==> config.mk <==
export PLATFORM = ihp-sg13g2
export DESIGN_NAME = point_tracker
export DESIGN_NICKNAME = d
export VERILOG_FILES = /design/src/rtl/point_tracker_pkg.sv /design/src/rtl/serial_divider.sv /design/src/rtl/point_tracker.sv
export SDC_FILE = /design/constraint.sdc
export NUM_CORES = 1
export LEC_CHECK = 0
export BUFFER_PORTS_ARGS = -buffer_cell sg13g2_buf_2
export CORE_MARGIN = 24
export CORE_UTILIZATION = 36
export DETAILED_ROUTE_END_ITERATION = 8
export PLACE_DENSITY = 0.52
export SYNTH_ARGS = -nofsm -noshare
export SYNTH_HDL_FRONTEND = slang
export SYNTH_HIERARCHICAL = 1
export SYNTH_SLANG_ARGS = --single-unit
==> constraint.sdc <==
create_clock -name i_clk -period 3.2 [get_ports i_clk]
set_input_delay 0.64 -clock i_clk [delete_from_list [all_inputs] [get_ports i_clk]]
set_output_delay 0.64 -clock i_clk [all_outputs]
set_load 0.02 [all_outputs]
==> src/rtl/point_tracker_pkg.sv <==
// rtl/point_tracker_pkg.sv - shared constants, FSM state type and marker test for point_tracker
package point_tracker_pkg;

  localparam int unsigned FRAME_W_DEF = 640;
  localparam int unsigned FRAME_H_DEF = 480;

  localparam int unsigned SUM_H_W    = 29;
  localparam int unsigned SUM_V_W    = 28;
  localparam int unsigned CNT_W      = 19;
  localparam int unsigned DIV_CYCLES = 29;

  typedef enum logic [1:0] {
    IDLE,
    DIV_H,
    DIV_V,
    EMIT
  } tracker_state_t;

  // Colour layout is {R, G, B}, 10 bits each.
  function automatic logic is_marker(input logic        valid,
                                     input logic [29:0] color,
                                     input logic [9:0]  g_th,
                                     input logic [9:0]  rb_th);
    return valid && (color[19:10] >= g_th) && (color[29:20] < rb_th) && (color[9:0] < rb_th);
  endfunction

endpackage

==> src/rtl/serial_divider.sv <==
// rtl/serial_divider.sv - restoring shift-subtract divider, one quotient bit per cycle
// The first bit is resolved on the start edge so o_done lands on the 29th cycle after start.
module serial_divider
  import point_tracker_pkg::*;
(
  input  logic               i_clk,
  input  logic               i_rst,
  input  logic               i_start,
  input  logic [SUM_H_W-1:0] i_dividend,
  input  logic [CNT_W-1:0]   i_divisor,
  output logic [SUM_H_W-1:0] o_quot,
  output logic               o_done
);

  logic [CNT_W-1:0]   rem_q, rem_d;
  logic [CNT_W-1:0]   div_q, div_d;
  logic [SUM_H_W-1:0] quot_q, quot_d;
  logic [4:0]         step_q, step_d;
  logic               busy_q, busy_d;

  logic [CNT_W-1:0]   rem_in, div_in;
  logic [SUM_H_W-1:0] quot_in;
  logic [CNT_W:0]     trial;
  logic               fits;

  assign o_done = busy_q && (step_q == 5'(DIV_CYCLES));
  assign o_quot = quot_q;

  always_comb begin
    rem_in  = i_start ? '0 : rem_q;
    quot_in = i_start ? i_dividend : quot_q;
    div_in  = i_start ? i_divisor : div_q;
    trial   = {rem_in, quot_in[SUM_H_W-1]};
    fits    = trial >= {1'b0, div_in};

    rem_d  = rem_q;
    div_d  = div_q;
    quot_d = quot_q;
    step_d = step_q;
    busy_d = busy_q;

    if (i_start || (busy_q && !o_done)) begin
      div_d  = div_in;
      quot_d = {quot_in[SUM_H_W-2:0], fits};
      rem_d  = fits ? CNT_W'(trial - {1'b0, div_in}) : trial[CNT_W-1:0];
      step_d = i_start ? 5'd1 : step_q + 5'd1;
      busy_d = 1'b1;
    end else if (o_done) begin
      busy_d = 1'b0;
    end
  end

  always_ff @(posedge i_clk) begin
    if (i_rst) begin
      rem_q  <= '0;
      div_q  <= '0;
      quot_q <= '0;
      step_q <= '0;
      busy_q <= 1'b0;
    end else begin
      rem_q  <= rem_d;
      div_q  <= div_d;
      quot_q <= quot_d;
      step_q <= step_d;
      busy_q <= busy_d;
    end
  end

endmodule

==> src/rtl/point_tracker.sv <==
// rtl/point_tracker.sv - per-frame marker centroid producer for the trajectory overlay
// Optional feature: POINT_TRACKER_SMOOTH_EN averages each new point with the previous output.
module point_tracker
  import point_tracker_pkg::*;
#(
  parameter int unsigned      FRAME_W   = FRAME_W_DEF,
  parameter int unsigned      FRAME_H   = FRAME_H_DEF,
  parameter logic [9:0]       G_TH      = 10'd600,
  parameter logic [9:0]       RB_TH     = 10'd300,
  parameter logic [CNT_W-1:0] MIN_COUNT = 19'd64
) (
  input  logic        i_clk,
  input  logic        i_rst,
  input  logic [29:0] i_color,
  input  logic [9:0]  i_h,
  input  logic [9:0]  i_v,
  input  logic        i_valid,
  output logic [9:0]  o_pointH,
  output logic [9:0]  o_pointV,
  output logic        o_pointVAL,
  output logic        o_busy
);

  localparam logic [9:0] LAST_H = 10'(FRAME_W - 1);
  localparam logic [9:0] LAST_V = 10'(FRAME_H - 1);

  tracker_state_t state_q, state_d;

  logic               marker, frame_end;
  logic [SUM_H_W-1:0] sum_h_q, sum_h_d, sum_h_now;
  logic [SUM_V_W-1:0] sum_v_q, sum_v_d, sum_v_now;
  logic [CNT_W-1:0]   cnt_q, cnt_d, cnt_now;
  logic [SUM_V_W-1:0] snap_v_q;
  logic [CNT_W-1:0]   snap_c_q;
  logic               snap_load;

  logic               div_start, div_done;
  logic [SUM_H_W-1:0] div_dividend, div_quot;
  logic [CNT_W-1:0]   div_divisor;
  logic               unused_quot_hi;

  logic               qh_load, emit_load;
  logic [9:0]         quot_h_q;
  logic [9:0]         point_h_q, point_v_q;
  logic               point_val_q;
  logic [9:0]         new_h, new_v;

  assign marker    = is_marker(i_valid, i_color, G_TH, RB_TH);
  assign frame_end = i_valid && (i_h == LAST_H) && (i_v == LAST_V);
  assign snap_load = frame_end && (state_q == IDLE);

  // sum_*_now include the current pixel so the frame-end pixel lands in the snapshot.
  always_comb begin
    sum_h_now = sum_h_q;
    sum_v_now = sum_v_q;
    cnt_now   = cnt_q;
    if (marker) begin
      sum_h_now = sum_h_q + SUM_H_W'(i_h);
      sum_v_now = sum_v_q + SUM_V_W'(i_v);
      cnt_now   = cnt_q + CNT_W'(1);
    end
    sum_h_d = frame_end ? '0 : sum_h_now;
    sum_v_d = frame_end ? '0 : sum_v_now;
    cnt_d   = frame_end ? '0 : cnt_now;
  end

  always_ff @(posedge i_clk) begin
    if (i_rst) begin
      sum_h_q  <= '0;
      sum_v_q  <= '0;
      cnt_q    <= '0;
      snap_v_q <= '0;
      snap_c_q <= '0;
    end else begin
      sum_h_q <= sum_h_d;
      sum_v_q <= sum_v_d;
      cnt_q   <= cnt_d;
      if (snap_load) begin
        snap_v_q <= sum_v_now;
        snap_c_q <= cnt_now;
      end
    end
  end

  // The horizontal division starts on the frame-end edge itself; the divider's
  // operand registers hold the horizontal snapshot from then on.
  always_comb begin
    state_d      = state_q;
    div_start    = 1'b0;
    div_dividend = sum_h_now;
    div_divisor  = cnt_now;
    qh_load      = 1'b0;
    emit_load    = 1'b0;
    case (state_q)
      IDLE: begin
        if (frame_end && (cnt_now >= MIN_COUNT)) begin
          state_d   = DIV_H;
          div_start = 1'b1;
        end
      end
      DIV_H: begin
        if (div_done) begin
          state_d      = DIV_V;
          div_start    = 1'b1;
          div_dividend = {1'b0, snap_v_q};
          div_divisor  = snap_c_q;
          qh_load      = 1'b1;
        end
      end
      DIV_V: begin
        if (div_done) begin
          state_d   = EMIT;
          emit_load = 1'b1;
        end
      end
      EMIT:    state_d = IDLE;
      default: state_d = IDLE;
    endcase
  end

  always_ff @(posedge i_clk) begin
    if (i_rst) begin
      state_q <= IDLE;
    end else begin
      state_q <= state_d;
    end
  end

  serial_divider u_div (
    .i_clk      (i_clk),
    .i_rst      (i_rst),
    .i_start    (div_start),
    .i_dividend (div_dividend),
    .i_divisor  (div_divisor),
    .o_quot     (div_quot),
    .o_done     (div_done)
  );

  // Quotient never exceeds FRAME_W-1, so the upper bits are always zero.
  assign unused_quot_hi = &div_quot[SUM_H_W-1:10];

`ifdef POINT_TRACKER_SMOOTH_EN
  logic        have_prev_q;
  logic [10:0] avg_h_sum, avg_v_sum;
  logic        unused_avg_lsb;

  assign avg_h_sum      = {1'b0, point_h_q} + {1'b0, quot_h_q} + 11'd1;
  assign avg_v_sum      = {1'b0, point_v_q} + {1'b0, div_quot[9:0]} + 11'd1;
  assign unused_avg_lsb = avg_h_sum[0] ^ avg_v_sum[0];
  assign new_h          = have_prev_q ? avg_h_sum[10:1] : quot_h_q;
  assign new_v          = have_prev_q ? avg_v_sum[10:1] : div_quot[9:0];

  always_ff @(posedge i_clk) begin
    if (i_rst) begin
      have_prev_q <= 1'b0;
    end else if (emit_load) begin
      have_prev_q <= 1'b1;
    end
  end
`else
  assign new_h = quot_h_q;
  assign new_v = div_quot[9:0];
`endif

  always_ff @(posedge i_clk) begin
    if (i_rst) begin
      quot_h_q    <= '0;
      point_h_q   <= '0;
      point_v_q   <= '0;
      point_val_q <= 1'b0;
    end else begin
      point_val_q <= emit_load;
      if (qh_load) begin
        quot_h_q <= div_quot[9:0];
      end
      if (emit_load) begin
        point_h_q <= new_h;
        point_v_q <= new_v;
      end
    end
  end

  assign o_pointH   = point_h_q;
  assign o_pointV   = point_v_q;
  assign o_pointVAL = point_val_q;
  assign o_busy     = (state_q != IDLE);

endmodule

==> ihp-sg13g2_excerpts/config.mk <==
# From ihp-sg13g2/config.mk (excerpt)
# A value set with ?= is a default, which the design's own settings replace.
export DONT_USE_CELLS += \
sg13g2_lgcp_1 \
sg13g2_sighold \
sg13g2_slgcp_1 \
sg13g2_dfrbp_2
export MIN_ROUTING_LAYER    ?= Metal2
export MAX_ROUTING_LAYER    ?= Metal5
==> ihp-sg13g2_excerpts/tech.lef <==
# From ihp-sg13g2/lef/sg13g2_tech.lef (excerpt)
LAYER Metal1
  TYPE ROUTING ;
  DIRECTION HORIZONTAL ;
  PITCH 0.42 ;
  WIDTH 0.16 ;
END Metal1
LAYER Metal2
  TYPE ROUTING ;
  DIRECTION VERTICAL ;
  PITCH 0.48 ;
  WIDTH 0.20 ;
END Metal2
LAYER Metal3
  TYPE ROUTING ;
  DIRECTION HORIZONTAL ;
  PITCH 0.42 ;
  WIDTH 0.20 ;
END Metal3
LAYER Metal4
  TYPE ROUTING ;
  DIRECTION VERTICAL ;
  PITCH 0.48 ;
  WIDTH 0.20 ;
END Metal4
LAYER Metal5
  TYPE ROUTING ;
  DIRECTION HORIZONTAL ;
  PITCH 0.42 ;
  WIDTH 0.20 ;
END Metal5
# From ihp-sg13g2/lef/sg13g2_stdcell.lef (excerpt)
SITE CoreSite
  CLASS CORE ;
  SIZE 0.48 BY 3.78 ;
END CoreSite
==> ihp-sg13g2_excerpts/setRC.tcl <==
# From ihp-sg13g2/setRC.tcl (excerpt)
# Resistance in kohm and capacitance in pF, per um of wire. Final timing uses extracted values instead.
set_layer_rc -layer Metal2 -resistance 2.53519E-03 -capacitance 1.69121E-04
set_layer_rc -layer Metal3 -resistance 1.54329E-03 -capacitance 1.82832E-04
set_layer_rc -layer Metal4 -resistance 6.31424E-04 -capacitance 1.66454E-04
set_layer_rc -layer Metal5 -resistance 6.84051E-04 -capacitance 8.57431E-05
set_wire_rc -signal -resistance 2.07259E-03 -capacitance 1.73072E-04
set_wire_rc -clock -resistance 2.48603E-03 -capacitance 1.44812E-04
==> ihp-sg13g2_excerpts/cells.lib <==
/* Parts of the Liberty data used for synthesis and timing (excerpt, values as in the source). It
   holds, for a selection of cell families, the type with the most instances after synthesis of the
   first run. It also covers part of the worst setup path after layout of the first run. Delay
   tables are given for some arcs of that path, cut to the rows and columns near its slews and
   loads. Of an arc's conditions, only those that set its delay on the path are kept. The other
   tables are samples, cut to their first index points. Other cells, attributes and tables are
   omitted. */
/* ihp-sg13g2/lib/sg13g2_stdcell_typ_1p20V_25C.lib */
library (sg13g2_stdcell_typ_1p20V_25C) {
  delay_model : table_lookup;
  capacitive_load_unit (1,pf);
  leakage_power_unit : "1pW";
  time_unit : "1ns";
  voltage_unit : "1V";
  nom_temperature : 25;
  nom_voltage : 1.2;
  operating_conditions (sg13g2_stdcell_typ_1p20V_25C) {
    process : 1;
    temperature : 25;
    voltage : 1.2;
  }
  power_lut_template (POWER_7x7ds1) {
    variable_1 : input_transition_time;
    variable_2 : total_output_net_capacitance;
  }
  lu_table_template (TIMING_DELAY_7x7ds1) {
    variable_1 : input_net_transition;
    variable_2 : total_output_net_capacitance;
  }
  power_lut_template (passive_POWER_7x1ds1) {
    variable_1 : input_transition_time;
  }
  cell (sg13g2_a21oi_1) {
    area : 9.072;
    cell_leakage_power : 114.477;
    pin (Y) {
      direction : "output";
      function : "!((A1*A2)+B1)";
      max_capacitance : 0.3;
      internal_power () {
        related_pin : "B1";
        rise_power (POWER_7x7ds1) {
          index_1 ("0.0186, 0.0966");
          index_2 ("0.001, 0.0234");
          values ( \
            "0.00220478, 0.00264468", \
            "0.00214634, 0.00240001" \
          );
        }
      }
    }
    pin (A1) {
      direction : "input";
      capacitance : 0.00301392;
    }
    pin (A2) {
      direction : "input";
      capacitance : 0.00304949;
    }
    pin (B1) {
      direction : "input";
      capacitance : 0.00287829;
    }
  }
  cell (sg13g2_a221oi_1) {
    area : 14.5152;
    pin (Y) {
      direction : "output";
      function : "!((A1*A2)+(B1*B2)+C1)";
      max_capacitance : 0.3;
      timing () {
        related_pin : "A1";
        timing_sense : negative_unate;
        timing_type : combinational;
        when : "(A2 * B1 * !B2 * !C1)";
        cell_rise (TIMING_DELAY_7x7ds1) {
          index_1 ("0.0186, 0.0966");
          index_2 ("0.001, 0.0234");
          values ( \
            "0.10679, 0.30735", \
            "0.135137, 0.3378" \
          );
        }
      }
    }
    pin (A1) {
      direction : "input";
      capacitance : 0.00296655;
    }
    pin (A2) {
      direction : "input";
      capacitance : 0.00300247;
    }
    pin (B1) {
      direction : "input";
      capacitance : 0.00292453;
    }
    pin (B2) {
      direction : "input";
      capacitance : 0.00302059;
    }
    pin (C1) {
      direction : "input";
      capacitance : 0.0028559;
    }
  }
  cell (sg13g2_and4_1) {
    area : 14.5152;
    pin (X) {
      direction : "output";
      function : "(A*B*C*D)";
      max_capacitance : 0.3;
      timing () {
        related_pin : "A";
        timing_sense : positive_unate;
        timing_type : combinational;
        cell_rise (TIMING_DELAY_7x7ds1) {
          index_1 ("0.0186, 0.0966");
          index_2 ("0.001, 0.0234, 0.039");
          values ( \
            "0.113783, 0.19665, 0.242218", \
            "0.14386, 0.227413, 0.2729" \
          );
        }
      }
    }
    pin (A) {
      direction : "input";
      capacitance : 0.00236977;
    }
    pin (B) {
      direction : "input";
      capacitance : 0.00249579;
    }
    pin (C) {
      direction : "input";
      capacitance : 0.00249119;
    }
    pin (D) {
      direction : "input";
      capacitance : 0.00249915;
    }
  }
  cell (sg13g2_buf_8) {
    area : 23.5872;
    pin (X) {
      direction : "output";
      function : "A";
      max_capacitance : 2.4;
      timing () {
        related_pin : "A";
        timing_sense : positive_unate;
        timing_type : combinational;
        cell_rise (TIMING_DELAY_7x7ds1) {
          index_1 ("0.0186, 0.0966, 0.174");
          index_2 ("0.001, 0.1872, 0.312");
          values ( \
            "0.0558704, 0.128711, 0.172578", \
            "0.0936785, 0.167695, 0.211413", \
            "0.118276, 0.194256, 0.23788" \
          );
        }
      }
    }
    pin (A) {
      direction : "input";
      capacitance : 0.00856578;
    }
  }
  cell (sg13g2_dfrbpq_1) {
    area : 48.9888;
    cell_leakage_power : 510.516;
    pin (Q) {
      direction : "output";
      function : "IQ";
      max_capacitance : 0.3;
    }
    pin (CLK) {
      direction : "input";
      capacitance : 0.00276968;
      internal_power () {
        rise_power (passive_POWER_7x1ds1) {
          index_1 ("0.0186, 0.0966");
          values ( \
            "0.0110468, 0.0106605" \
          );
        }
      }
    }
    pin (D) {
      direction : "input";
      capacitance : 0.00141962;
    }
    pin (RESET_B) {
      direction : "input";
      capacitance : 0.00508666;
    }
    ff (IQ,IQN) {
      clear : "RESET_B'";
      clocked_on : "CLK";
      next_state : "D";
    }
  }
  cell (sg13g2_nand2_1) {
    area : 7.2576;
    cell_leakage_power : 81.2456;
    pin (Y) {
      direction : "output";
      function : "!(A*B)";
      max_capacitance : 0.3;
    }
    pin (A) {
      direction : "input";
      capacitance : 0.00288593;
    }
    pin (B) {
      direction : "input";
      capacitance : 0.00297812;
    }
  }
  cell (sg13g2_nand4_1) {
    area : 10.8864;
    pin (Y) {
      direction : "output";
      function : "!(A*B*C*D)";
      max_capacitance : 0.3;
      timing () {
        related_pin : "A";
        timing_sense : negative_unate;
        timing_type : combinational;
        cell_fall (TIMING_DELAY_7x7ds1) {
          index_1 ("0.0186, 0.0966");
          index_2 ("0.001, 0.0234");
          values ( \
            "0.0571422, 0.23621", \
            "0.0832838, 0.269501" \
          );
        }
      }
    }
    pin (A) {
      direction : "input";
      capacitance : 0.00287103;
    }
    pin (B) {
      direction : "input";
      capacitance : 0.00301034;
    }
    pin (C) {
      direction : "input";
      capacitance : 0.00302907;
    }
    pin (D) {
      direction : "input";
      capacitance : 0.00299934;
    }
  }
  cell (sg13g2_nor2_1) {
    area : 7.2576;
    cell_leakage_power : 82.9235;
    pin (Y) {
      direction : "output";
      function : "!(A+B)";
      max_capacitance : 0.3;
    }
    pin (A) {
      direction : "input";
      capacitance : 0.00304068;
    }
    pin (B) {
      direction : "input";
      capacitance : 0.00291906;
    }
  }
  cell (sg13g2_o21ai_1) {
    area : 9.072;
    cell_leakage_power : 126.64;
    pin (Y) {
      direction : "output";
      function : "!((A1+A2)*B1)";
      max_capacitance : 0.3;
      timing () {
        related_pin : "A1";
        timing_sense : negative_unate;
        timing_type : combinational;
        cell_rise (TIMING_DELAY_7x7ds1) {
          index_1 ("0.0186, 0.0966");
          index_2 ("0.001, 0.0234, 0.039");
          values ( \
            "0.0668415, 0.223627, 0.330984", \
            "0.0953483, 0.256032, 0.363672" \
          );
        }
      }
    }
    pin (A1) {
      direction : "input";
      capacitance : 0.00337155;
    }
    pin (A2) {
      direction : "input";
      capacitance : 0.0033406;
    }
    pin (B1) {
      direction : "input";
      capacitance : 0.00320963;
    }
  }
  cell (sg13g2_xnor2_1) {
    area : 14.5152;
    pin (Y) {
      direction : "output";
      function : "!(A^B)";
      max_capacitance : 0.3;
      timing () {
        related_pin : "B";
        timing_sense : positive_unate;
        timing_type : combinational;
        when : "A";
        cell_rise (TIMING_DELAY_7x7ds1) {
          index_1 ("0.0186, 0.0966, 0.174");
          index_2 ("0.001, 0.0234");
          values ( \
            "0.0680719, 0.134896", \
            "0.100331, 0.168662", \
            "0.121679, 0.190904" \
          );
        }
      }
    }
    pin (A) {
      direction : "input";
      capacitance : 0.00562179;
    }
    pin (B) {
      direction : "input";
      capacitance : 0.00508831;
    }
  }
}
---- Word level (Yosys, flattened, before mapping) ----
Index checks and enable logic that the tools add are counted.
word-level totals
  bits in writable memories ............... 0
  memories kept ........................... 0
  word-level logic and storage cells ...... 73
  bits in registers ....................... 229
  bits in latches ......................... 0
  ROM bits ................................ 0
operators by class
  add/subtract/negate cells ............... 5
  $mul .................................... 0
  equality and inequality tests ........... 9
  reduce and logical (&&, ||, !) cells .... 16
  divide/modulo/power cells ............... 0
  mux-type cells .......................... 23
  shift operators ......................... 0
  $lt $le $gt $ge ......................... 5
  bitwise operators ....................... 0
operators with widths
  cell                     count
  $mux W29                 4
  $mux W19                 6
  $add A29 B10 Y29         1
  $add A28 B10 Y28         1
  $mux W28                 1
  $ge A20 B19 Y1           1
  $lt A10 B9 Y1 const B    2
  $add A19 B1 Y19 const B  1
  $ge A19 B7 Y1 const B    1
  $sub A19 B19 Y19         1
  $eq A10 B10 Y1 const B   1
  $eq A10 B9 Y1 const B    1
  $ge A10 B10 Y1 const B   1
  $logic_and A1 B1 Y1      9
  $pmux W2 S4              1
  $mux W1                  6
  $mux W2                  3
  $ne A2 B1 Y1 const B     3
  $add A5 B1 Y5 const B    1
  $eq A5 B5 Y1 const B     1
  $mux W5                  1
  $eq A2 B2 Y1 const B     2
  $reduce_bool A2 Y1       2
  $reduce_and A3 Y1        1
  other kinds (6)          6

---- Longest topological paths before layout ----
Gate-level depths: netlist of the first run.
  word-level depth ........................ 12
  mapped depth ............................ 26

---- Modules after synthesis ----
Netlist of the first run, hierarchy kept.
modules (own cells, without submodules)
  module          cells each  area an instance (µm²)  times used  sequential area each (µm²)
  point_tracker   1062        16235.1                 1           7642.3
  serial_divider  710         9527.1                  1           3576.2

---- Worst setup path before layout of the first run ----
Ideal clock, no wire load.
  kind .................................... in2reg
  start point ............................. input port i_h[6]
  end point ............................... register u_div.rem_q[6]
  slack ................................... -72 ps
  path buffers ............................ 7
  arrival ................................. 3133 ps
  stages on the path ...................... 23
  path through ............................ buf_4 -> nor2_1 -> nor4_2 -> nand3b_1 -> o21ai_1 -> buf_2 -> nand4_1 -> buf_4 -> a21oi_2 -> nand4_1 -> mux2_1 -> nand2b_1 -> a22oi_1 -> a21o_2 -> a221oi_1 -> buf_2 -> a221oi_1 -> buf_4 -> a21o_1 -> buf_8 -> buf_16 -> or3_1 -> a221oi_1
on the way
  elaborated cells on any way between the ends .. 17
  those cells by class .................... add/sub (2); order compare (1); eq/ne (1); mux (9); reduce/logical (4)
RTL lines
  what                                                line                                        source
  start, declared                                     point_tracker.sv:15                         input logic [9:0] i_h,
  $add A29 B10 Y29 *                                  point_tracker.sv:58                         sum_h_now = sum_h_q + SUM_H_W'(i_h);
  $mux W29 *                                          point_tracker.sv:57                         if (marker) begin
  $mux W29                                            point_tracker.sv:102                        if (div_done) begin
  $mux W29 *                                          point_tracker.sv:94                         case (state_q)
  net div_dividend[28]                                point_tracker.sv:38                         logic [SUM_H_W-1:0] div_dividend, div_quot;
  $mux W29 *                                          serial_divider.sv:31                        quot_in = i_start ? i_dividend : quot_q;
  $sub A19 B19 Y19 or $ge A20 B19 Y1 (tied branches)  serial_divider.sv:45, serial_divider.sv:34
  $mux W19 *                                          serial_divider.sv:45                        rem_d = fits ? CNT_W'(trial - {1'b0, div_in}) : trial[CNT_W-1:0];
  end signal, assigned                                serial_divider.sv:61                        rem_q <= rem_d;
  end, declared                                       serial_divider.sv:15                        logic [CNT_W-1:0] rem_q, rem_d;
The timed path passes the listed nets; every way through them passes the cells marked *.
A chain may end at the register's enable or synchronous reset.

---- Worst setup path after layout of the first run ----
  start point ............................. input port i_color[22]
  end point ............................... register u_div.rem_q[3]
on the way
  longest elaborated chain between the ends .. 11
  elaborated cells on any way between the ends .. 20
  those cells by class .................... add/sub (1); order compare (3); mux (12); reduce/logical (4)
RTL lines
  what                                                line                                        source
  start, declared                                     point_tracker.sv:14                         input logic [29:0] i_color,
  $lt A10 B9 Y1 *                                     point_tracker_pkg.sv:24                     return valid && (color[19:10] >= g_th) && (color[29:20] < rb_th) && (color[9:0] < rb_th);
  $logic_and A1 B1 Y1 * (2 in series)                 point_tracker_pkg.sv:24
  $mux W19 *                                          point_tracker.sv:57
  $ge A19 B7 Y1 *                                     point_tracker.sv:96                         if (frame_end && (cnt_now >= MIN_COUNT)) begin
  $logic_and A1 B1 Y1 *                               point_tracker.sv:96
  $mux W1 *                                           point_tracker.sv:96
  $pmux W1 S2 *                                       point_tracker.sv:94
  net div_start                                       point_tracker.sv:37                         logic div_start, div_done;
  $mux W29 (tied with other cells)                    serial_divider.sv:31
  $sub A19 B19 Y19 or $ge A20 B19 Y1 (tied branches)  serial_divider.sv:45, serial_divider.sv:34
  $mux W19                                            serial_divider.sv:45
Marked as above.

---- Use of the excerpt's cells after synthesis of the first run ----
cells by type
  cell                           count  area (µm²)
  a21oi_1                        254    2304.3
  nand2_1                        232    1683.8
  dfrbpq_1                       229    11218.4
  nor2_1                         221    1603.9
  o21ai_1                        106    961.6
  xnor2_1                        71     1030.6
  nand4_1                        42     457.2
  a221oi_1                       19     275.8
  and4_1                         13     188.7
  buf_8                          10     235.9
  types not in the excerpt (28)  575    5802.0
  total                          1772   25762.2

---- Worst setup path after layout of the first run, arc by arc ----
Extracted parasitics: loads include the wires, and delays are computed at the effective capacitance, not at the whole load.
launch
  kind .................................... in2reg
  arrival at the input port ............... 0.6400 ns
arcs
  cell              pins   transitions  input wire delay (ns)  slew at the input (ns)  fanout  output load (pF)  arc delay (ns)  output arrival (ns)
  buf_16            A->X   fall->fall   0.0005                 0.0010                  1       0.0079            0.0560          0.6965
  a21oi_2           A2->Y  fall->rise   0.0001                 0.0169                  1       0.0084            0.0721          0.7686
  o21ai_1           A2->Y  rise->fall   0.0001                 0.0587                  1       0.0050            0.0693          0.8381
  a221oi_1          A1->Y  fall->rise   0.0000                 0.0483                  1       0.0109            0.2065          1.0446
  buf_4             A->X   rise->rise   0.0002                 0.1969                  4       0.0256            0.1696          1.2144
  buf_8             A->X   rise->rise   0.0005                 0.0484                  2       0.0178            0.0768          1.2917
  and4_1            A->X   rise->rise   0.0006                 0.0235                  2       0.0167            0.1734          1.4658
  and2_1            B->X   rise->rise   0.0005                 0.0918                  2       0.0073            0.1195          1.5857
  nand4_1           A->Y   rise->fall   0.0000                 0.0436                  1       0.0065            0.1101          1.6958
  buf_4             A->X   fall->fall   0.0001                 0.1113                  2       0.0159            0.1150          1.8109
  nand3_1           A->Y   fall->rise   0.0005                 0.0298                  1       0.0072            0.0474          1.8587
  nand2_2           B->Y   rise->fall   0.0001                 0.0495                  3       0.0185            0.0829          1.9417
  [... 2 more ...]  -      -            -                      -                       -       -                 -               -
  buf_2             A->X   fall->fall   0.0006                 0.0371                  7       0.0319            0.1110          2.2507
  nand2_2           A->Y   fall->rise   0.0007                 0.0610                  3       0.0138            0.0527          2.3041
  o21ai_1           A2->Y  rise->fall   0.0001                 0.0500                  2       0.0090            0.0842          2.3884
  o21ai_1           A1->Y  fall->rise   0.0001                 0.0780                  2       0.0080            0.1385          2.5271
  nand4_1           C->Y   rise->fall   0.0001                 0.1154                  1       0.0070            0.1589          2.6860
  a21o_1            A1->X  fall->fall   0.0001                 0.1154                  2       0.0093            0.1506          2.8368
  a21o_2            B1->X  fall->fall   0.0001                 0.0448                  8       0.0489            0.2065          3.0433
  buf_8             A->X   fall->fall   0.0010                 0.0959                  7       0.0415            0.1142          3.1585
  buf_1             A->X   fall->fall   0.0008                 0.0323                  1       0.0067            0.0724          3.2317
  nor2_2            B->Y   fall->rise   0.0001                 0.0302                  1       0.0059            0.0495          3.2812
  xnor2_1           B->Y   rise->rise   0.0000                 0.0455                  1       0.0046            0.0900          3.3713
  a21oi_1           A2->Y  rise->fall   0.0000                 0.0778                  1       0.0030            0.0744          3.4457
end of the path
  arrival ................................. 3.4457 ns
  required time ........................... 3.3692 ns
  slack ................................... -0.0765 ns

==> reports/metrics.csv, run 1 <==
metric,value,unit
total negative slack,-0.640,ns
placer congestion estimate,0.461,
"area leader, netlist",dfrbpq_1,
unrepaired setup endpoints after global routing,true,
Critical Path RT,3.37,ns
Pre-antenna DRT Iters,5,
Starting Density,36.4,%
vias per cell,5.62,
Routed wire per std cell,22.8,um
dominant cells by area after synthesis,"dfrbpq_1, a21oi_1, nand2_1",
max-fanout violation count,0,
tap cells,0,
final setup vio count,15,
largest net degree at the start of global routing,9,
number of synthesis warnings,4,
fillers,4412,
"most common cell after layout, fill and taps aside",buf_1,
Unique masters post-synth,38,
full die area,99500,um^2
antenna violations before repair,0,
top_reg_cell synth,dfrbpq_1,
H-tree depth,3,
Die Width,316,um
Synth Area per Inst,14.5,um^2
Max Buffers Root-to-Sink,3,
port bufs,67,
Critical Path Max Stage Delay,0.21,ns
outcome,finished with violations,
Cells after DPL,2218,
Power Dens Cells,213,nW/um^2
fin. max-slew vios,0,
"flops & latches, synth",229,
Worst-Skew Late Latency,0.30,ns
worst IR drop on VDD,7410,uV
Hold Crit Class,reg2reg,
Worst Max-Slew Pin Slew,0.455,ns
GRT Total Usage,6.88,%
P&R area growth vs syn,21.2,%
CP max stage cell,a221oi_1,
sequential area share after synthesis,43.5,%
clk sinks,229,
first-pass GRT wire length,83100,um
most frequent cells in the layout,"buf_1, a21oi_1, nand2_1, dfrbpq_1, tiehi",
via count,13000,
Die H,316,um
# rows,70,
fin util,44.1,%
Worst-path clk slew,0.02,ns
fin nets,2356,
core area,70700,um^2
nature of the critical path startpoint,primary input,
"delay-heaviest family, CP",compound AO/OA/AOI/OAI gates,
Final Cycle Share,102,%
final hold vios,0,
Post-Syn Instances,1772,
Fmax achieved,0.305,GHz
Inserted Clock Buffers,38,
Final HPWL DP,40800,um
slew margin rel.,81.9,%
final worst slack,-0.0765,ns
mapped cell area,25800,um^2
Finished Layout Cells,2305,
Clock Skew,0.0131,ns
DRT iter0 DRCs,733,
P_leak,2600,nW
failing checks,setup timing,
Crit Path Class,in2reg,
fin crit period,3.28,ns
CP bufs+invs,9,
Root Buffer Master,buf_8,
drt total wl,52600,um
Worst setup EP type,flop,
Residual DRC,0,
pre-CTS setup slack,-0.526,ns
gr ovfl total,0,
Antenna Nets Post-Route,0,
Antenna diodes,0,
IO Pins,75,
CTS tree,built,
CP arrival,3.45,ns
fraction of layout cells with a size suffix above 1,8.46,%
crit-path max FO,8,
# Max-Cap Violations,0,
Pwr Total,6.64,mW
Yosys top cell area share,43.5,%
vias in the first global route,13100,
==> metal layers <==
layer / GRT usage (%) / routed length [um]
Metal2: 16.7 / 28200
Metal3: 11.3 / 23500
Metal4: 0.0386 / 823
Metal5: 0 / 28
==> kinds of logic (layout without fill, tap and decap cells) <==
logic type	count (synthesis)	after routing	synth area share, %
AO/OA/AOI/OAI	426	426	16.0
XOR/XNOR	107	107	6.03
buffers and inverters	202	508	6.90
flip-flops	229	229	43.5
multiplexers	12	12	0.845
other	2	229	0.0563
AND/OR/NAND/NOR	794	794	26.6
==> repair_timing <==
item,4_1_cts,5_1_grt
endpoints found under the setup margin,20,37
hold buffers,0,0
pin swaps,8,22
resized for setup,13,23
cloned,0,0
setup buffers,52,9
==> Yosys cell counts, types with 7 or more instances <==
library cell	instances
a21o_1	25
a21oi_1	254
a21oi_2	8
a221oi_1	19
a22oi_1	12
and2_1	43
and3_1	12
and4_1	13
buf_1	84
buf_2	44
buf_4	11
buf_8	10
dfrbpq_1	229
inv_1	50
mux2_1	12
nand2_1	232
nand2b_1	30
nand3_1	67
nand3b_1	7
nand4_1	42
nor2_1	221
nor2b_1	25
nor3_1	32
nor4_1	18
nor4_2	9
o21ai_1	106
or2_1	20
or3_1	11
or4_1	9
xnor2_1	71
xor2_1	36
==> state kept, by name (all words and copies together), names as in the netlist, 19 cells and up <==
signal / cells
snap_c_q: 19
sum_h_q: 29
snap_v_q: 28
u_div/o_quot: 29
sum_v_q: 28
cnt_q: 19
u_div/div_q: 19
u_div/rem_q: 19
==> worst paths after layout <==
path	start	to	slack [ns]	depth (start not counted)
worst min-delay path	new_h[4]$_SDFFE_PP0P_	o_pointH[4]$_SDFFE_PP0P_	0.29	2
worst min register to register	new_h[4]$_SDFFE_PP0P_	o_pointH[4]$_SDFFE_PP0P_	0.29	2
worst max-delay path	i_color[22]	u_div/rem_q[3]$_SDFFE_PP0P_	-0.08	26
worst max register to register	u_div/busy_q$_SDFFE_PP0P_	u_div/rem_q[3]$_SDFFE_PP0P_	0.16	22
==> area by class of cell <==
cell class	instances	area (um^2)	area share (%)
multi-input cells	1339	12900	41.2
flip-flops and latches	229	11200	35.9
repair buffers	415	3490	11.2
clock buffers	42	1690	5.41
tie cells	229	1660	5.32
inverters	51	290	0.930
==> worst reg2reg max path, stage delays in order (launching register included) <==
cell and delay [ns]:
dfrbpq_1 0.20, and2_1 0.16, nand4_1 0.21, inv_1 0.16, inv_1 0.09, nor2_1 0.11
nand2_1 0.13, buf_2 0.16, buf_1 0.16, buf_1 0.14, nor2_1 0.09, a21oi_2 0.06
o21ai_1 0.10, inv_1 0.06, o21ai_1 0.13, nand4_1 0.16, a21o_1 0.15, a21o_2 0.21
buf_8 0.12, buf_1 0.07, nor2_2 0.05, xnor2_1 0.09, a21oi_1 0.07
==> where the power goes <==
part / switching [mW] / internal [mW]
Sequential: 0.00351 / 3.88
Clock: 0.912 / 1.68
Combinational: 0.109 / 0.0527
==> metrics by stage <==
stage	hold WS (ns)	area (um^2)
floorplan	0.273	27500
global placement	0.287	28900
detailed placement	0.291	28900
CTS	0.298	31100
global route	0.309	31200
finish	0.294	31200
Power figures use the tool's default switching activity.
==> inputs of run 2 (changes only) <==
--- a/config.mk
+++ b/config.mk
@@ -10,6 +10,7 @@
 export CORE_UTILIZATION = 36
 export DETAILED_ROUTE_END_ITERATION = 8
 export PLACE_DENSITY = 0.52
+export RECOVER_POWER = 100
 export SYNTH_ARGS = -nofsm -noshare
 export SYNTH_HDL_FRONTEND = slang
 export SYNTH_HIERARCHICAL = 1
==> run 2 against run 1 <==
  * The flow still finishes with violations (setup timing)
  * Register-to-register slack barely moved
  * Sequential share of layout area barely moved
  * Combinational power barely moved
  * Final cell count did not move
  * Routed wire length fell by 0.12%
  * Total power barely moved
  * Flip-flop and latch count did not move
  * Via count fell by 0.10%
  * Cell area fell by 0.13%
  * Largest power group unchanged
==> reports/metrics.csv, run 2 (same netlist as run 1, synthesis figures left out) <==
metric,value,unit,change
fin nets,2356,,unchanged
unrepaired setup endpoints after global routing,true,,
CP arrival,3.44,ns,about the same
fin. max-slew vios,0,,unchanged
Metal4 routed wirelength,853,um,+3.6%
Crit Path Class,in2reg,,
core area,70700,um^2,unchanged
final hold vios,0,,unchanged
# rows,70,,unchanged
P_int,5.62,mW,unchanged
final instance area,31200,um^2,-0.13%
GRT Total Usage,6.88,%,unchanged
worst IR drop on VDD,7400,uV,-0.11%
largest net degree at the start of global routing,9,,unchanged
Root Buffer Master,buf_8,,
outcome,finished with violations,,
DRT iter0 DRCs,721,,-1.6%
Reg power frac,58.5,%,about the same
Worst-Skew Late Latency,0.30,ns,about the same
P_leak,2600,nW,about the same
Area after DPL,28900,um^2,unchanged
# Max-Cap Violations,0,,unchanged
Final HPWL DP,40800,um,unchanged
Residual DRC,0,,unchanged
vias in the first global route,13100,,unchanged
via count,12900,,-0.10%
Hold Crit Class,reg2reg,,
Max Buffers Root-to-Sink,3,,unchanged
vias per cell,5.61,,-0.10%
Cells after DPL,2218,,unchanged
Worst-path clk slew,0.02,ns,about the same
CTS tree,built,,
final setup vio count,15,,unchanged
fin util,44.1,%,-0.056 points
"most common cell after layout, fill and taps aside",buf_1,,
placer congestion estimate,0.461,,unchanged
combinational power share,2.4,%,about the same
P&R area growth vs syn,21.0,%,
WL Metal2,28200,um,-0.21%
sw frac,15.4,%,-0.032 points
Critical Path RT,3.37,ns,about the same
hold_buf cts,0,,unchanged
crit-path max FO,8,,unchanged
gr ovfl total,0,,unchanged
tap cells,0,,unchanged
drt total wl,52500,um,-0.12%
Final Cycle Share,102,%,about the same
Worst Max-Slew Pin Slew,0.440,ns,-0.0149 ns
Die H,316,um,unchanged
fraction of layout cells with a size suffix above 1,7.51,%,-0.95 points
full die area,99500,um^2,unchanged
Starting Density,36.4,%,unchanged
nature of the critical path startpoint,primary input,,
slew margin rel.,82.5,%,+0.59 points
IO Pins,75,,unchanged
Hold Slack,0.293,ns,-0.000279 ns
Worst setup EP type,flop,,
Routed wire per std cell,22.8,um,-0.12%
port bufs,67,,unchanged
Antenna Nets Post-Route,0,,unchanged
Net Sw Power,1.02,mW,-0.25%
Die Width,316,um,unchanged
first-pass GRT wire length,83100,um,unchanged
fin crit period,3.27,ns,-0.00317 ns
clock share of power,39.0,%,about the same
H-tree depth,3,,unchanged
Inserted Clock Buffers,38,,unchanged
Pre-antenna DRT Iters,5,,unchanged
Antenna diodes,0,,unchanged
clk sinks,229,,unchanged
most frequent cells in the layout,"buf_1, a21oi_1, nand2_1, dfrbpq_1, tiehi",,
max-fanout violation count,0,,unchanged
antenna violations before repair,0,,unchanged
final worst slack,-0.0734,ns,+0.00317 ns
DR WL Metal3,23500,um,about the same
Power Dens Cells,213,nW/um^2,about the same
Finished Layout Cells,2305,,unchanged
failing checks,setup timing,,
Clock Skew,0.0126,ns,-0.000461 ns
Fmax achieved,0.305,GHz,about the same
## run 2: cell count changes in the layout (fill, tap and decap cells not counted)
cell	delta
buf_1	+22
buf_2	-22
## run 2: through the flow
step / setup WS, ns / power [mW] / TNS (ns)
after floorplan: -0.0485 / 4.02 / -0.119
after global placement: -0.512 / 4.07 / -8.37
after detailed placement: -0.526 / 4.07 / -9.04
after CTS: -0.0106 / 6.68 / -0.0115
after global routing: -0.277 / 6.82 / -4.58
final: -0.0734 / 6.64 / -0.591
## run 2: per-layer routing
| layer | GRT usage [%] | part of all wire, % |
|---|---|---|
| Metal5 | 0 | 0 |
| Metal4 | 0.0386 | 1.6 |
| Metal3 | 11.3 | 45 |
| Metal2 | 16.7 | 54 |
## run 2: layout make-up
cell class,count,area (um^2)
inverters,51,290
fillers,4415,39600
repair buffers,415,3450
flip-flops and latches,229,11200
tie cells,229,1660
clock buffers,42,1690
multi-input cells,1339,12900
## run 2: final timing paths
path,from,to,slack [ns],cells past startpoint
setup / recovery,i_color[22],u_div/rem_q[3]$_SDFFE_PP0P_,-0.07,26
hold / removal,o_pointV[1]$_SDFFE_PP0P_,o_pointV[1]$_SDFFE_PP0P_,0.29,2
setup reg to reg,u_div/busy_q$_SDFFE_PP0P_,u_div/rem_q[3]$_SDFFE_PP0P_,0.16,22
hold reg to reg,o_pointV[1]$_SDFFE_PP0P_,o_pointV[1]$_SDFFE_PP0P_,0.29,2
## run 2: repair_timing
item / 4_1_cts / 5_1_grt
setup endpoints to repair: 20 / 37
hold endpoints to repair: 0 / 0
gates cloned: 0 / 0
setup buffers: 52 / 9
pin swaps: 8 / 22
gates resized for setup: 13 / 23
## run 2: critical path, stage by stage
cell      delay (ns)
buf_16          0.06
a21oi_2         0.07
o21ai_1         0.07
a221oi_1        0.21
buf_4           0.17
buf_8           0.08
and4_1          0.17
and2_1          0.12
nand4_1         0.11
buf_4           0.11
nand3_1         0.05
nand2_2         0.08
buf_8           0.11
buf_4           0.09
buf_2           0.11
nand2_2         0.05
o21ai_1         0.08
o21ai_1         0.14
nand4_1         0.16
a21o_1          0.15
a21o_2          0.21
buf_8           0.11
buf_1           0.07
nor2_2          0.05
xnor2_1         0.09
a21oi_1         0.07
## run 2: power groups by stage
stage / logic, mW / registers [mW] / clock network [mW]
3_3_place_gp: 0.152 / 3.92 / 0
4_1_cts: 0.154 / 3.89 / 2.64
5_1_grt: 0.185 / 3.88 / 2.75
2_1_floorplan: 0.102 / 3.92 / 0
3_5_place_dp: 0.154 / 3.92 / 0
6_report: 0.162 / 3.89 / 2.59
==> inputs of run 3 (changes only) <==
--- a/config.mk
+++ b/config.mk
@@ -11,6 +11,7 @@
 export DETAILED_ROUTE_END_ITERATION = 8
 export PLACE_DENSITY = 0.52
 export RECOVER_POWER = 100
+export SKIP_LAST_GASP = 1
 export SYNTH_ARGS = -nofsm -noshare
 export SYNTH_HDL_FRONTEND = slang
 export SYNTH_HIERARCHICAL = 1
==> run 3 against run 2 <==
  * The run still ends with setup timing unresolved
  * Routed wire length is essentially flat
  * Total power about the same
  * Clock power barely moved
  * Register-to-register slack hardly changed
  * First-iteration DRC count decreased by 1.8%
  * Final cell count about the same
  * Sequential share of layout area about the same
  * Via count is 0.15% lower
  * Combinational power about the same
  * Largest power group unchanged
==> reports/metrics.csv, run 3 (same netlist as run 1, synthesis figures left out) <==
metric,value,unit,change
Final HPWL DP,40800,um,unchanged
drt total wl,52500,um,about the same
fin. max-slew vios,0,,unchanged
Worst setup EP type,flop,,
hold_buf cts,0,,unchanged
clock share of power,39.0,%,about the same
CP arrival,3.44,ns,about the same
Pre-antenna DRT Iters,5,,unchanged
Critical Path Max Stage Delay,0.21,ns,about the same
fin util,44.1,%,about the same
vias per cell,5.61,,-0.11%
first-pass GRT wire length,83100,um,about the same
Power Dens Cells,213,nW/um^2,about the same
tap cells,0,,unchanged
DRT iter0 DRCs,708,,-1.8%
Pwr Total,6.64,mW,about the same
fillers,4408,,-0.16%
Worst Max-Slew Pin Slew,0.429,ns,-0.0103 ns
failing checks,setup timing,,
largest net degree at the start of global routing,9,,unchanged
GRT Total Usage,6.87,%,about the same
IO Pins,75,,unchanged
Net Sw Power,1.02,mW,about the same
Antenna Nets Post-Route,0,,unchanged
CP max stage cell,a221oi_1,,
final setup vio count,7,,-8
Fmax achieved,0.308,GHz,+0.73%
gr ovfl total,0,,unchanged
crit-path max FO,8,,unchanged
P&R area growth vs syn,21.0,%,about the same
vias in the first global route,13100,,+0.023%
Max Buffers Root-to-Sink,3,,unchanged
port bufs,67,,unchanged
Routed wire per std cell,22.8,um,about the same
max-fanout violation count,0,,unchanged
outcome,finished with violations,,
fin crit period,3.25,ns,-0.0238 ns
slew margin rel.,82.9,%,+0.41 points
Reg power frac,58.5,%,about the same
# rows,70,,unchanged
H-tree depth,3,,unchanged
Crit Path Class,in2reg,,
"delay-heaviest family, CP",simple AND/OR/NAND/NOR gates,,
crit-path cells,"buf_16, a21oi_2, o21ai_1, a221oi_1, buf_4, and4_1, and2_1, nand4_1, buf_4, nand3_1, nand2_2, buf_8, buf_4, buf_2, nand2_2, o21ai_1, o21ai_1, nand4_1, a21o_1, a21o_2, buf_2, or4_1, a21oi_2, or4_1",,
multi-input logic area,12900,um^2,about the same
core area,70700,um^2,unchanged
Starting Density,36.4,%,unchanged
Worst-Skew Late Latency,0.30,ns,about the same
CP bufs+invs,7,,-2
Residual DRC,0,,unchanged
nature of the critical path startpoint,primary input,,
Die Width,316,um,unchanged
Worst-path clk slew,0.03,ns,about the same
pre-CTS setup slack,-0.526,ns,unchanged
Inserted Clock Buffers,38,,unchanged
combinational power share,2.4,%,about the same
final hold vios,0,,unchanged
Hold Crit Class,reg2reg,,
Final Cycle Share,102,%,-0.74 points
# Max-Cap Violations,0,,unchanged
placer congestion estimate,0.461,,unchanged
total negative slack,-0.203,ns,+0.388 ns
sw frac,15.4,%,about the same
fraction of layout cells with a size suffix above 1,7.55,%,+0.047 points
via count,12900,,-0.15%
worst IR drop on VDD,7400,uV,about the same
Root Buffer Master,buf_8,,
P_leak,2600,nW,about the same
Critical Path RT,3.39,ns,+0.02 ns
clk sinks,229,,unchanged
CTS tree,built,,
Die H,316,um,unchanged
final worst slack,-0.0496,ns,+0.0238 ns
fin nets,2355,,-0.042%
full die area,99500,um^2,unchanged
Antenna diodes,0,,unchanged
most frequent cells in the layout,"buf_1, a21oi_1, dfrbpq_1, tiehi, nand2_1",,
Clock Skew,0.0116,ns,-0.00102 ns
antenna violations before repair,0,,unchanged
unrepaired setup endpoints after global routing,true,,
register area,11200,um^2,unchanged
P_int,5.61,mW,about the same
"most common cell after layout, fill and taps aside",buf_1,,
## run 3: changes by cell type in the layout (fill, tap and decap cells not counted), sizes merged
cell,change
buf,-1
## run 3: layout make-up
cell class	count	share of cell area [%]
clock buffer	42	5.41
inverter	51	0.931
multi-input combinational	1339	41.3
sequential	229	36.0
tie	229	5.33
timing repair buffer	414	11.1
## run 3: per-layer routing
layer   GRT usage [%]  wire length [um]  vias up
Metal1              -                 -     7033
Metal2           16.7             28200     5726
Metal3           11.3             23500      163
Metal5              0                 0        -
Metal4         0.0386               822        0
## run 3: worst paths after layout
check                                               start                      endpoint  slack (ns)  depth (start not counted)
worst min-delay path             o_pointV[1]$_SDFFE_PP0P_      o_pointV[1]$_SDFFE_PP0P_        0.29                          2
worst max register to register  u_div/busy_q$_SDFFE_PP0P_  u_div/rem_q[14]$_SDFFE_PP0P_        0.16                         21
worst max-delay path                          i_color[22]  u_div/rem_q[14]$_SDFFE_PP0P_       -0.05                         24
worst min register to register   o_pointV[1]$_SDFFE_PP0P_      o_pointV[1]$_SDFFE_PP0P_        0.29                          2
## run 3: stage by stage
| stage | hold WS [ns] | std cells | cell area [um^2] |
|---|---|---|---|
| 2_1_floorplan | 0.273 | 1999 | 27500 |
| 3_3_place_gp | 0.287 | 2218 | 28900 |
| 3_5_place_dp | 0.291 | 2218 | 28900 |
| 4_1_cts | 0.298 | 2312 | 31100 |
| 5_1_grt | 0.309 | 2304 | 31200 |
| 6_report | 0.293 | 2304 | 31200 |
## run 3: worst min-delay path, cell delays in order (launching register included)
cell      delay (ns)
dfrbpq_1        0.17
nand2_1         0.03
a21oi_1         0.05
## run 3: power by group through the flow
stage | Clock (mW) | Sequential [mW] | Combinational (mW)
after global placement | 0 | 3.92 | 0.152
after detailed placement | 0 | 3.92 | 0.154
after CTS | 2.64 | 3.89 | 0.154
after global routing | 2.75 | 3.88 | 0.184
after floorplan | 0 | 3.92 | 0.102
final | 2.59 | 3.89 | 0.162
## run 3: timing repair
action | in CTS | in global routing
setup buffers | 52 | 9
resized for setup | 11 | 30
pin swaps | 8 | 23
setup endpoints to repair | 20 | 37
